==> src/rtl/uart_cmd_pkg.sv <==
// rtl/uart_cmd_pkg.sv - shared types and ASCII constants for the UART command decoder
package uart_cmd_pkg;

  typedef enum logic [1:0] {
    IDLE    = 2'd0,
    GOT_OP  = 2'd1,
    GOT_IDX = 2'd2,
    FLUSH   = 2'd3
  } state_e;

  typedef enum logic [1:0] {
    OP_SET = 2'd0,
    OP_CLR = 2'd1,
    OP_TGL = 2'd2,
    OP_RST = 2'd3
  } op_e;

  localparam logic [7:0] CH_S  = 8'h53;
  localparam logic [7:0] CH_C  = 8'h43;
  localparam logic [7:0] CH_T  = 8'h54;
  localparam logic [7:0] CH_R  = 8'h52;
  localparam logic [7:0] CH_CR = 8'h0D;
  localparam logic [7:0] CH_LF = 8'h0A;
  localparam logic [7:0] CH_K  = 8'h4B;
  localparam logic [7:0] CH_E  = 8'h45;

  localparam int RESP_FIFO_DEPTH = 4;

  function automatic logic is_term_char(input logic [7:0] c);
    return (c == CH_CR) || (c == CH_LF);
  endfunction

endpackage

==> src/rtl/ascii_hex_to_nibble.sv <==
// rtl/ascii_hex_to_nibble.sv - combinational ASCII hex digit decoder, case-insensitive
module ascii_hex_to_nibble (
  input  logic [7:0] char_in,
  output logic       valid_out,
  output logic [3:0] value_out
);

  always_comb begin
    valid_out = 1'b1;
    value_out = 4'h0;
    if (char_in >= 8'h30 && char_in <= 8'h39) begin
      value_out = char_in[3:0];
    end else if ((char_in >= 8'h41 && char_in <= 8'h46) ||
                 (char_in >= 8'h61 && char_in <= 8'h66)) begin
      // 'A'/'a' carry 1 in the low nibble, so +9 lands on 10
      value_out = char_in[3:0] + 4'd9;
    end else begin
      valid_out = 1'b0;
    end
  end

endmodule

==> src/rtl/uart_cmd_decoder.sv <==
// rtl/uart_cmd_decoder.sv - framed S/C/T/R command decoder with K/E acknowledge toward TX
// Define UART_CMD_ECHO_EN to echo every received character through a 4-entry TX FIFO.
module uart_cmd_decoder
  import uart_cmd_pkg::*;
#(
  parameter int               N_OUT          = 4,
  parameter int               DATA_BITS      = 8,
  parameter logic [N_OUT-1:0] RESET_VALUE    = {N_OUT{1'b1}},
  parameter int               TIMEOUT_CYCLES = 1_000_000
) (
  input  logic                 sysclk_in,
  input  logic                 rst_in,
  input  logic [DATA_BITS-1:0] rx_data_in,
  input  logic                 rx_rdy_in,
  output logic [N_OUT-1:0]     out_q,
  output logic                 cmd_err_out,
  output logic [7:0]           tx_data_out,
  output logic                 tx_valid_out,
  input  logic                 tx_ready_in
);

  localparam int CNT_W = (TIMEOUT_CYCLES > 0) ? $clog2(TIMEOUT_CYCLES + 1) : 1;
  localparam logic [CNT_W-1:0] CNT_MAX = CNT_W'(TIMEOUT_CYCLES);

  state_e             state_q, state_d;
  op_e                op_q, op_d;
  logic [3:0]         idx_q, idx_d;
  logic [CNT_W-1:0]   cnt_q, cnt_d;
  logic [N_OUT-1:0]   out_d;
  logic [N_OUT-1:0]   bit_mask;
  logic               cmd_err_q;
  logic [7:0]         ch;
  logic               hex_valid;
  logic [3:0]         hex_value;
  logic               is_op;
  logic               is_term;
  logic               idx_ok;
  logic               timeout_hit;
  logic               exec_cmd;
  logic               reject_cmd;
  logic               resp_push;
  logic [7:0]         resp_char;

  if (DATA_BITS >= 8) begin : g_wide_char
    assign ch = rx_data_in[7:0];
  end else begin : g_narrow_char
    assign ch = {{(8-DATA_BITS){1'b0}}, rx_data_in};
  end

  ascii_hex_to_nibble u_hex (
    .char_in   (ch),
    .valid_out (hex_valid),
    .value_out (hex_value)
  );

  assign is_op   = (ch == CH_S) || (ch == CH_C) || (ch == CH_T);
  assign is_term = is_term_char(ch);
  assign idx_ok  = hex_valid && ({1'b0, hex_value} < 5'(N_OUT));

  // A character arriving in the expiry cycle wins over the timeout
  assign timeout_hit = (TIMEOUT_CYCLES != 0) && (state_q != IDLE) &&
                       !rx_rdy_in && (cnt_q == CNT_MAX);

  always_ff @(posedge sysclk_in) begin
    if (rst_in) state_q <= IDLE;
    else        state_q <= state_d;
  end

  always_comb begin
    state_d = state_q;
    if (rx_rdy_in) begin
      case (state_q)
        IDLE: begin
          if (is_op)              state_d = GOT_OP;
          else if (ch == CH_R)    state_d = GOT_IDX;
          else if (!is_term)      state_d = FLUSH;
        end
        GOT_OP: begin
          if (is_term)            state_d = IDLE;
          else if (idx_ok)        state_d = GOT_IDX;
          else                    state_d = FLUSH;
        end
        GOT_IDX: state_d = is_term ? IDLE : FLUSH;
        FLUSH:   if (is_term) state_d = IDLE;
        default: state_d = IDLE;
      endcase
    end else if (timeout_hit) begin
      state_d = IDLE;
    end
  end

  always_comb begin
    exec_cmd   = 1'b0;
    reject_cmd = 1'b0;
    op_d       = op_q;
    idx_d      = idx_q;
    if (rx_rdy_in) begin
      case (state_q)
        IDLE: begin
          if (ch == CH_S)      op_d = OP_SET;
          else if (ch == CH_C) op_d = OP_CLR;
          else if (ch == CH_T) op_d = OP_TGL;
          else if (ch == CH_R) op_d = OP_RST;
        end
        GOT_OP: begin
          if (is_term)     reject_cmd = 1'b1;
          else if (idx_ok) idx_d      = hex_value;
        end
        GOT_IDX: exec_cmd   = is_term;
        FLUSH:   reject_cmd = is_term;
        default: ;
      endcase
    end else if (timeout_hit) begin
      reject_cmd = 1'b1;
    end
  end

  always_comb begin
    bit_mask = N_OUT'(1) << idx_q;
    out_d    = out_q;
    if (exec_cmd) begin
      case (op_q)
        OP_SET:  out_d = out_q | bit_mask;
        OP_CLR:  out_d = out_q & ~bit_mask;
        OP_TGL:  out_d = out_q ^ bit_mask;
        default: out_d = RESET_VALUE;
      endcase
    end
  end

  always_comb begin
    cnt_d = cnt_q;
    if (rx_rdy_in || state_q == IDLE) cnt_d = '0;
    else if (TIMEOUT_CYCLES != 0 && cnt_q != CNT_MAX) cnt_d = cnt_q + CNT_W'(1);
  end

  always_ff @(posedge sysclk_in) begin
    if (rst_in) begin
      op_q      <= OP_SET;
      idx_q     <= '0;
      cnt_q     <= '0;
      out_q     <= RESET_VALUE;
      cmd_err_q <= 1'b0;
    end else begin
      op_q      <= op_d;
      idx_q     <= idx_d;
      cnt_q     <= cnt_d;
      out_q     <= out_d;
      cmd_err_q <= reject_cmd;
    end
  end

  assign cmd_err_out = cmd_err_q;
  assign resp_push   = exec_cmd || reject_cmd;
  assign resp_char   = exec_cmd ? CH_K : CH_E;

`ifdef UART_CMD_ECHO_EN
  localparam int PTR_W = $clog2(RESP_FIFO_DEPTH);
  localparam logic [PTR_W:0] FIFO_FULL = (PTR_W+1)'(RESP_FIFO_DEPTH);

  logic [7:0]     fifo_q [RESP_FIFO_DEPTH];
  logic [7:0]     fifo_d [RESP_FIFO_DEPTH];
  logic [PTR_W-1:0] rd_ptr_q, rd_ptr_d, wr_ptr_q, wr_ptr_d;
  logic [PTR_W:0]   count_q, count_d;

  // Echo is pushed ahead of the response; whichever finds the FIFO full is dropped
  always_comb begin
    fifo_d   = fifo_q;
    rd_ptr_d = rd_ptr_q;
    wr_ptr_d = wr_ptr_q;
    count_d  = count_q;
    if (count_q != '0 && tx_ready_in) begin
      rd_ptr_d = rd_ptr_q + PTR_W'(1);
      count_d  = count_q - (PTR_W+1)'(1);
    end
    if (rx_rdy_in && count_d < FIFO_FULL) begin
      fifo_d[wr_ptr_d] = ch;
      wr_ptr_d         = wr_ptr_d + PTR_W'(1);
      count_d          = count_d + (PTR_W+1)'(1);
    end
    if (resp_push && count_d < FIFO_FULL) begin
      fifo_d[wr_ptr_d] = resp_char;
      wr_ptr_d         = wr_ptr_d + PTR_W'(1);
      count_d          = count_d + (PTR_W+1)'(1);
    end
  end

  always_ff @(posedge sysclk_in) begin
    if (rst_in) begin
      for (int i = 0; i < RESP_FIFO_DEPTH; i++) fifo_q[i] <= '0;
      rd_ptr_q <= '0;
      wr_ptr_q <= '0;
      count_q  <= '0;
    end else begin
      fifo_q   <= fifo_d;
      rd_ptr_q <= rd_ptr_d;
      wr_ptr_q <= wr_ptr_d;
      count_q  <= count_d;
    end
  end

  assign tx_data_out  = fifo_q[rd_ptr_q];
  assign tx_valid_out = (count_q != '0);
`else
  logic [7:0] tx_data_q, tx_data_d;
  logic       tx_valid_q, tx_valid_d;
  logic       tx_hs;

  // A pending response blocks new ones unless it is handed off this same cycle
  always_comb begin
    tx_hs      = tx_valid_q && tx_ready_in;
    tx_data_d  = tx_data_q;
    tx_valid_d = (tx_valid_q && !tx_hs) || resp_push;
    if (resp_push && (!tx_valid_q || tx_hs)) tx_data_d = resp_char;
  end

  always_ff @(posedge sysclk_in) begin
    if (rst_in) begin
      tx_data_q  <= '0;
      tx_valid_q <= 1'b0;
    end else begin
      tx_data_q  <= tx_data_d;
      tx_valid_q <= tx_valid_d;
    end
  end

  assign tx_data_out  = tx_data_q;
  assign tx_valid_out = tx_valid_q;
`endif

endmodule

==> config.mk <==
export PLATFORM = ihp-sg13g2
export DESIGN_NAME = uart_cmd_decoder
export DESIGN_NICKNAME = d
export VERILOG_FILES = /design/src/rtl/uart_cmd_pkg.sv /design/src/rtl/ascii_hex_to_nibble.sv /design/src/rtl/uart_cmd_decoder.sv
export SDC_FILE = /design/constraint.sdc
export NUM_CORES = 1
export LEC_CHECK = 0
export BUFFER_PORTS_ARGS = -buffer_cell sg13g2_buf_2
export CORE_AREA = 35 35 134 137
export DETAILED_ROUTE_END_ITERATION = 6
export DIE_AREA = 0 0 169 172
export GPL_TIMING_DRIVEN = 0
export PLACE_DENSITY = 0.55
export SLEW_MARGIN = 20
export SYNTH_ARGS = -nofsm -noshare
export SYNTH_HDL_FRONTEND = slang
export SYNTH_SLANG_ARGS = --single-unit
==> constraint.sdc <==
create_clock -name sysclk_in -period 3.6 [get_ports sysclk_in]
set_input_delay 0.18 -clock sysclk_in [delete_from_list [all_inputs] [get_ports sysclk_in]]
set_output_delay 0.18 -clock sysclk_in [all_outputs]
set_load 0.1 [all_outputs]
* After elaboration in Yosys (flattened, before gate mapping)
Index checks and enable logic that the tools add are counted.
** Operators by class
- Multiplexer cells :: 26
- Equal/unequal tests :: 15
- Magnitude comparators :: 7
- Add/subtract/negate cells :: 2
- Bitwise gates (word level) :: 5
- Shifts and indexed selects :: 1
- Reduce and logical (&&, ||, !) cells :: 29
** Operators with widths (count)
- $eq 8x7->1 const B :: 4
- $mux 2 :: 12
- $add 20x1->20 const B :: 1
- $eq 20x20->1 const B :: 1
- $ne 20x20->1 const B :: 1
- $eq 8x4->1 const B :: 2
- $ge 8x7->1 const B :: 2
- $le 8x7->1 const B :: 2
- $mux 4 :: 3
- $pmux 4 s3 :: 1
- $logic_and 1x1->1 :: 9
- $ge 8x6->1 const B :: 1
- $le 8x6->1 const B :: 1
- $logic_or 1x1->1 :: 8
- $mux 1 :: 8
- $pmux 2 s4 :: 1
- $eq 2x2->1 const B :: 3
- $reduce_and 3->1 :: 2
- $ne 5x5->1 const B :: 1
- $add 4x4->4 const B :: 1
- $and 4x4->4 :: 1
- $eq 2x1->1 const B :: 2
- $logic_not 2->1 :: 2
- $lt 4x3->1 const B :: 1
- 12 further kinds :: 15
** Word-level totals
- Input bits :: 12
- Output and inout port bits :: 14
- Register bits after elaboration :: 42
- Word-level logic and storage cells :: 93

* Depth between registers and ports, before layout
Gate-level depths: netlist (run 1).
- Depth in word-level cells :: 11
- Depth in mapped cells :: 6
- Gate-level depth less buffers :: 5

* Hierarchy
Synthesis (run 1) repeated with hierarchy kept, for this count alone.
** Second synthesis, totals
- Cells, all modules :: 269
- Area, all modules :: 4098.7 µm²
** By module, submodules not included
- uart_cmd_decoder :: area each 3784.8 µm², seq. area each 1812.6 µm², instances 1, cells an instance 236
- ascii_hex_to_nibble :: area each 313.9 µm², seq. area each 0.0 µm², instances 1, cells an instance 33

* Worst setup path before layout (run 1)
OpenSTA, ideal clock, no wires.
- Path kind :: flip-flop to flip-flop
- From :: register cnt_q[1]
- To :: register cnt_q[18]
- Clock period less this slack :: 1203 ps
- Path slack :: 2397 ps
- Stages on the path, launching flop included :: 6
- Library setup time :: 122 ps
- Required time :: 3478 ps
- Arrival :: 1080 ps
- Buffers on the path :: 0
- Cell sequence :: dfrbpq_1 -> nand4_1 -> nor4_2 -> nand4_1 -> xor2_1 -> nor2_1
** Between the ends
- Longest elaborated chain between the ends :: 1
- Elaborated cells on any way between the ends :: 2
- Those cells by class :: add/sub: 1; eq/ne: 1
** RTL lines
- start, declared :: RTL line uart_cmd_decoder.sv:28 : logic [CNT_W-1:0] cnt_q, cnt_d;
- start signal, assigned :: RTL line uart_cmd_decoder.sv:147 : cnt_q <= cnt_d;
- $add 20x1->20 or $ne 20x20->1 (tied branches) :: RTL line uart_cmd_decoder.sv:134 : else if (TIMEOUT_CYCLES != 0 && cnt_q != CNT_MAX) cnt_d = cnt_q + CNT_W'(1);
Several ways; a longest one is shown, not always the timed one.
A chain may end at the register's enable or synchronous reset.

* Worst setup path after layout (run 1)
- From :: register cnt_q[0]
- To :: register cnt_q[19]
The elaborated chain is that of the path after synthesis.

==> impl_metrics.toml, run 1 <==
[status]
status = "finished, final reports clean"

[floorplan]
die_area_sq_um = 29100
start_util_pct = 39.0
die_h_um = 172
taps = 0
num_rows = 26
ios = 26
fp.dieW_um = 169
fp.coreArea_sq_um = 9720

[route]
wl_per_cell_um = 22.3
via_count = 1755
wl_metal4_um = 51
dr.pass1.iters = 4
wl_metal3_mm = 3.39
drtAntennaViolNets = 0
route.detailed.drc = 0
viasPerCell = 5.57
drtIter0Drc = 84
drt-metal2-wl_mm = 3.59
drt-total-wl_mm = 7.03

[timing]
finalCriticalPeriod_ns = 1.42
timing.fmax_mhz = 706
tightest_slew_ns = 0.367
skew_ns = 0.00432
slew_headroom_pct = 85.4
setup_viol = 0
fin_crit_sh_pct = 39.3
drv_fanout = 0
maxSlewViolCount = 0
hold_viol_final = 0
fin_ws_ns = 2.18
setup-tns-final_ns = 0
rsz0062_at_grt = "false"

[yosys]
synth.area.top_cells = "dfrbpq_1 48%, nor2_1 6.1%, xor2_1 4.2%"
syn_area_per_cell_sq_um = 15.8
yosys_most_used_dff = "dfrbpq_1"
syn_inst = 240
yosysSeqAreaShare_pct = 47.9
yosysWarnings = 1
yosysTopAreaCell = "dfrbpq_1"
synth_cell_types = 27
ys_seq_elements = 37
synth_area_sq_um = 3790
netlist.area_leader.share_pct = 47.9

[clocking]
htree_levels = 3
hold_buffers = 0
clk_pin_slew_worst_paths_ns = 0.04
clkSinkCount = 37
clkLatencyLatePin_ns = 0.23
tritoncts = "done"
postCtsSetupBuffers = 0
numCtsBuffers = 9
cts.path.max_buffers = 2
cts-root-buf = "buf_4"
cts_resized = 0

[power]
p_per_area_nw_per_um2 = 178
p_leak_nw = 338
peakVddDrop_mv = 1.99

[placed_design]
port_buffers = 20
post_dp_cell_area_sq_um = 4280
gp_congestion = 0.471
dp_cells = 303
dp_hpwl_mm = 5.46
place_worst_setup_slack_ns = 2.11

[grt]
grt_pass1_vias = 1857
gr-usage-all-layers_pct = 3.46
grt_antenna_before_repair = 0
grt_max_degree = 9
grt-ovfl-total = 0
grt_first_pass_wirelength_mm = 11.4

[cells_and_area]
final_util_pct = 45.6
area_growth_pct = 16.9
layout.nets = 326
antennaDiodeCount = 0
final_area_sq_um = 4430
fin_cells = 315
drive_above_1_share_pct = 10.2

[hold_path]
hold_class = "in2reg"

[setup_path]
critPathMaxFanout = 7
r2r_slack_ns = 2.18
worstSetupStartpointType = "flop"
critPathCaptureType = "flop"
worstPathRequired_ns = 3.71
critPathArrivalTime_ns = 1.52
critPathKind = "reg2reg"

[run]
max_cap_violations = 0
synthesized netlist by cell type, types with 3 or more instances:
cell,instances
nand4_1,9
o21ai_1,15
or2_1,8
nand3b_1,4
nor3_1,5
dfrbpq_1,37
nor2_1,32
inv_1,10
nor2b_1,8
mux2_1,3
and2_1,7
and3_1,6
and4_1,5
nand2b_1,6
xor2_1,11
nor4_1,6
xnor2_1,8
a21oi_1,14
nand2_1,12
nand3_1,16
buf_1,9
per-stage QoR:
step,hold WS (ns),total power [mW]
floorplan,0.265,0.588
global placement,0.277,0.600
detailed placement,0.279,0.600
global route,0.0912,0.816
CTS,0.0915,0.792
finish,0.0954,0.786
layout by cell type (no fill, tap or decap), types with 8 or more instances in the layout:
master,n
a21oi_1,14
buf_1,14
buf_2,20
buf_4,9
dfrbpq_1,37
inv_1,13
nand2_1,12
nand3_1,16
nand4_1,9
nor2_1,32
nor2b_1,8
o21ai_1,15
or2_1,8
tiehi,37
xnor2_1,8
xor2_1,11
cells by family after synthesis:
family / synth area share, %
multiplexers: 1.44
AND/OR/NAND/NOR: 31.6
flip-flops: 47.9
other: 0.383
XOR/XNOR: 7.28
buffers and inverters: 3.16
AO/OA/AOI/OAI: 8.29
critical path: stages (launching register included):
cell and delay (ns):
dfrbpq_1 0.25, nand4_1 0.35, nor4_2 0.33, nand4_1 0.19, xor2_1 0.12, nor2_1 0.06
final timing paths:
path / start / to / cells after the start
max reg2reg: cnt_q[0] / cnt_q[19] / 5
max: cnt_q[0] / cnt_q[19] / 5
min: rst_in / tx_valid_out / 2
min reg2reg: idx_q[2] / idx_q[2] / 1
where the power goes:
part           switching, mW  internal [mW]  total (mW)
clock network         0.0972         0.0940       0.191
registers            0.00270          0.551       0.554
logic                 0.0287         0.0122      0.0409
state kept, by name, indices dropped and copies added, names as in the netlist:
signal,cells
tx_valid_out,1
cmd_err_out,1
op_q,2
cnt_q,20
out_q,4
state_q,2
idx_q,4
tx_data_out,3
per-layer routing:
metal	vias up	track usage, %	share of wire [%]
Metal1	969	-	-
Metal3	19	5.80	48
Metal5	-	0	0
Metal2	767	8.32	51
Metal4	0	0	0.73
final cells by class:
class	instances	area (sq um)
Buffer	9	65.3
Clock buffer	9	131
Clock inverter	3	16.3
Fill cell	624	5290
Inverter	10	54.4
Multi-Input combinational cell	182	1840
Sequential cell	37	1810
Tie cell	40	290
Timing Repair Buffer	25	218
No activity file was read; power rests on OpenSTA's default activity.
==> inputs of run 2 (changes only) <==
--- a/config.mk
+++ b/config.mk
@@ -5,10 +5,11 @@
 export SDC_FILE = /design/constraint.sdc
 export NUM_CORES = 1
 export LEC_CHECK = 0
+export ABC_AREA = 1
 export BUFFER_PORTS_ARGS = -buffer_cell sg13g2_buf_2
-export CORE_AREA = 35 35 134 137
+export CORE_AREA = 35 35 137 140
 export DETAILED_ROUTE_END_ITERATION = 6
-export DIE_AREA = 0 0 169 172
+export DIE_AREA = 0 0 172 175
 export GPL_TIMING_DRIVEN = 0
 export PLACE_DENSITY = 0.55
 export SLEW_MARGIN = 20
==> constraint.sdc (replaced) <==
create_clock -name sysclk_in -period 1.5 [get_ports sysclk_in]
set_input_delay 0.075 -clock sysclk_in [delete_from_list [all_inputs] [get_ports sysclk_in]]
set_output_delay 0.075 -clock sysclk_in [all_outputs]
set_load 0.1 [all_outputs]
==> run 2 against run 1 <==
Against the previous run: core utilization is 0.20 points lower; maximum frequency increased by 5.7%; total power rose by 140%; clock-buffer cell count stayed put; design area up 6.4%; largest cell class unchanged; final cell count is 22% higher; sequential power grew 140%; critical path depth rose by 3.
==> impl_metrics.toml, run 2 <==
[power]
power_mw = 1.89
p_leak_nw = 365
p_per_area_nw_per_um2 = 401
peakVddDrop_mv = 3.29

[clocking]
htree_levels = 3
numCtsBuffers = 9
cts-root-buf = "buf_4"
clkLatencyLatePin_ns = 0.22
cts_resized = 0
cts.path.max_buffers = 2
postCtsSetupBuffers = 0
clk_pin_slew_worst_paths_ns = 0.04
tritoncts = "done"
hold_buffers = 0
clkSinkCount = 37

[timing]
drv_fanout = 0
rsz0062_at_grt = "false"
timing.fmax_mhz = 747
setup_viol = 0
slew_headroom_pct = 91.2
setup-tns-final_ns = 0
fin_crit_sh_pct = 89.3
maxSlewViolCount = 0
tightest_slew_ns = 0.222
finalCriticalPeriod_ns = 1.34
skew_ns = 0.00297
hold_viol_final = 0

[yosys]
yosysWarnings = 1
synth_area_sq_um = 4050
synth_comb_area_leader = "simple AND/OR/NAND/NOR gates"
yosysSeqAreaShare_pct = 44.8
yosys.area_share.simple_pct = 39.2
synth_cell_types = 26
synth_compound_area_share_pct = 9.27
netlist.area_leader.share_pct = 44.8
synth_xor_area_share_pct = 0
yosys_most_used_dff = "dfrbpq_1"
yosysTopAreaCell = "dfrbpq_1"
synth_commonest_cells = "52 x nand2_1, 44 x nor2_1, 37 x dfrbpq_1"
muxShareOfSynthArea_pct = 0
synth_most_common_cell = "nand2_1"
ys_seq_elements = 37
syn_inst = 306
syn_area_per_cell_sq_um = 13.2
synth.area.top_cells = "dfrbpq_1 45%, nand2_1 9.3%, nor2_1 7.9%"

[route]
via_count = 1970
dr.pass1.iters = 4
drtIter0Drc = 133
route.detailed.drc = 0
viasPerCell = 5.14
drt-total-wl_mm = 7.32
drtAntennaViolNets = 0
wl_per_cell_um = 19.1

[setup_path]
r2r_start = "state_q[1]"
path_buf_inv = 4
cpPeakStageDelay_ns = 0.22
critPathCaptureType = "flop"
cp.depth = 8
r2r_slack_ns = 0.16
crit_slowest_cell = "dfrbpq_1"
reg2reg_to = "cnt_q[4]"
endpoint = "cnt_q[4]"
cp_cell_sequence = "nor2_1 -> nor2_1 -> inv_1 -> nor2_2 -> inv_1 -> buf_1 -> buf_2 -> nor3_1"
worstPathRequired_ns = 1.59
critPathArrivalTime_ns = 1.43
worstSetupStartpointType = "flop"
worstSetupStartpoint = "state_q[1]"
critPathKind = "reg2reg"
crit_family = "simple AND/OR/NAND/NOR gates"
reg2reg_depth = 8
critPathMaxFanout = 8

[placed_design]
post_dp_cell_area_sq_um = 4560
port_buffers = 22
gp_congestion = 0.478
dp_hpwl_mm = 5.98

[floorplan]
taps = 0
num_rows = 27
fp.dieW_um = 172
ios = 26
die_area_sq_um = 30100
fp.coreArea_sq_um = 10400
start_util_pct = 39.0
die_h_um = 175

[cells_and_area]
seqCellArea_sq_um = 1810
reg_top3 = "cnt_q (20), idx_q (4), out_q (4)"
antennaDiodeCount = 0
multi_input_area_sq_um = 1960
final_cell_mix = "52 x nand2_1, 44 x nor2_1, 37 x inv_1, 37 x dfrbpq_1, 37 x tiehi"
final_common_cell = "nand2_1"
final_area_sq_um = 4710
largest_reg_flops = 20
area_growth_pct = 16.3
num-fill-cells = 664
layout.nets = 394
regMostFlops = "cnt_q"
drive_above_1_share_pct = 13.6

[grt]
grt-ovfl-total = 0
grt_util_metal3_pct = 5.00
gr-usage-all-layers_pct = 3.38
grt_antenna_before_repair = 0
grt_max_degree = 9
grt-busiest-layer = "Metal2"
grt_pass1_vias = 1932
grtUsagemetal4_pct = 0
grtUsagemetal2_pct = 8.89
grt_first_pass_wirelength_mm = 11.6

[hold_path]
hold_class = "in2reg"
hp-start = "rst_in"

[status]
status = "finished, final reports clean"

[run]
max_cap_violations = 0
run 2: changes by cell type after synthesis, moves of 11 or more:
| cell | before | now |
|---|---|---|
| nand2_1 | 12 | 52 |
| inv_1 | 10 | 34 |
| nor3_1 | 5 | 18 |
| nor2_1 | 32 | 44 |
| a21oi_1 | 14 | 25 |
| xor2_1 | 11 | 0 |
run 2: cell families after synthesis:
logic type | count (synthesis)
AO/OA/AOI/OAI | 39
AND/OR/NAND/NOR | 184
flip-flops | 37
other | 2
buffers and inverters | 44
run 2: worst min path at each step:
stage                     slack (ns)              to  cells past startpoint
after detailed placement        0.29  tx_data_out[3]                      2
after global placement          0.28        out_q[3]                      3
after floorplan                 0.18        out_q[3]                      2
after global routing            0.07        out_q[3]                      3
after CTS                       0.05        out_q[3]                      3
final                           0.06        out_q[3]                      3
run 2: area by class of cell:
cell class              instances  area share, %
multi-input cells             223           41.6
tie cells                      40           6.16
repair buffers                 27           5.05
inverters                      35           4.16
clock inverters                 3          0.347
plain buffers                   9           1.39
flip-flops and latches         37           38.5
clock buffers                   9           2.77
run 2: stage by stage:
step | hold slack [ns] | std cells | setup WS (ns) | util, %
after CTS | 0.0496 | 383 | 0.0608 | 45.3
after global placement | 0.283 | 366 | 0.188 | 43.6
final | 0.0621 | 383 | 0.161 | 45.4
after floorplan | 0.183 | 344 | 0.440 | -
after detailed placement | 0.292 | 371 | 0.0785 | 43.9
after global routing | 0.0664 | 383 | 0.00700 | 45.4
run 2: power by group:
| part | total [mW] | switching [mW] | internal (mW) |
|---|---|---|---|
| Clock | 0.447 | 0.221 | 0.226 |
| Sequential | 1.33 | 0.00497 | 1.33 |
| Combinational | 0.113 | 0.0775 | 0.0351 |
run 2: per-layer routing:
| layer | routed length (um) | vias to the layer above |
|---|---|---|
| Metal2 | 4420 | 817 |
| Metal1 | - | 1137 |
| Metal3 | 2790 | 16 |
| Metal5 | 0 | - |
| Metal4 | 102 | 0 |
run 2: worst reg2reg max path, stage delays in order, from the launching register on:
cell,delay (ns)
dfrbpq_1,0.22
nor2_1,0.08
nor2_1,0.13
inv_1,0.08
nor2_2,0.17
inv_1,0.13
buf_1,0.14
buf_2,0.15
nor3_1,0.12
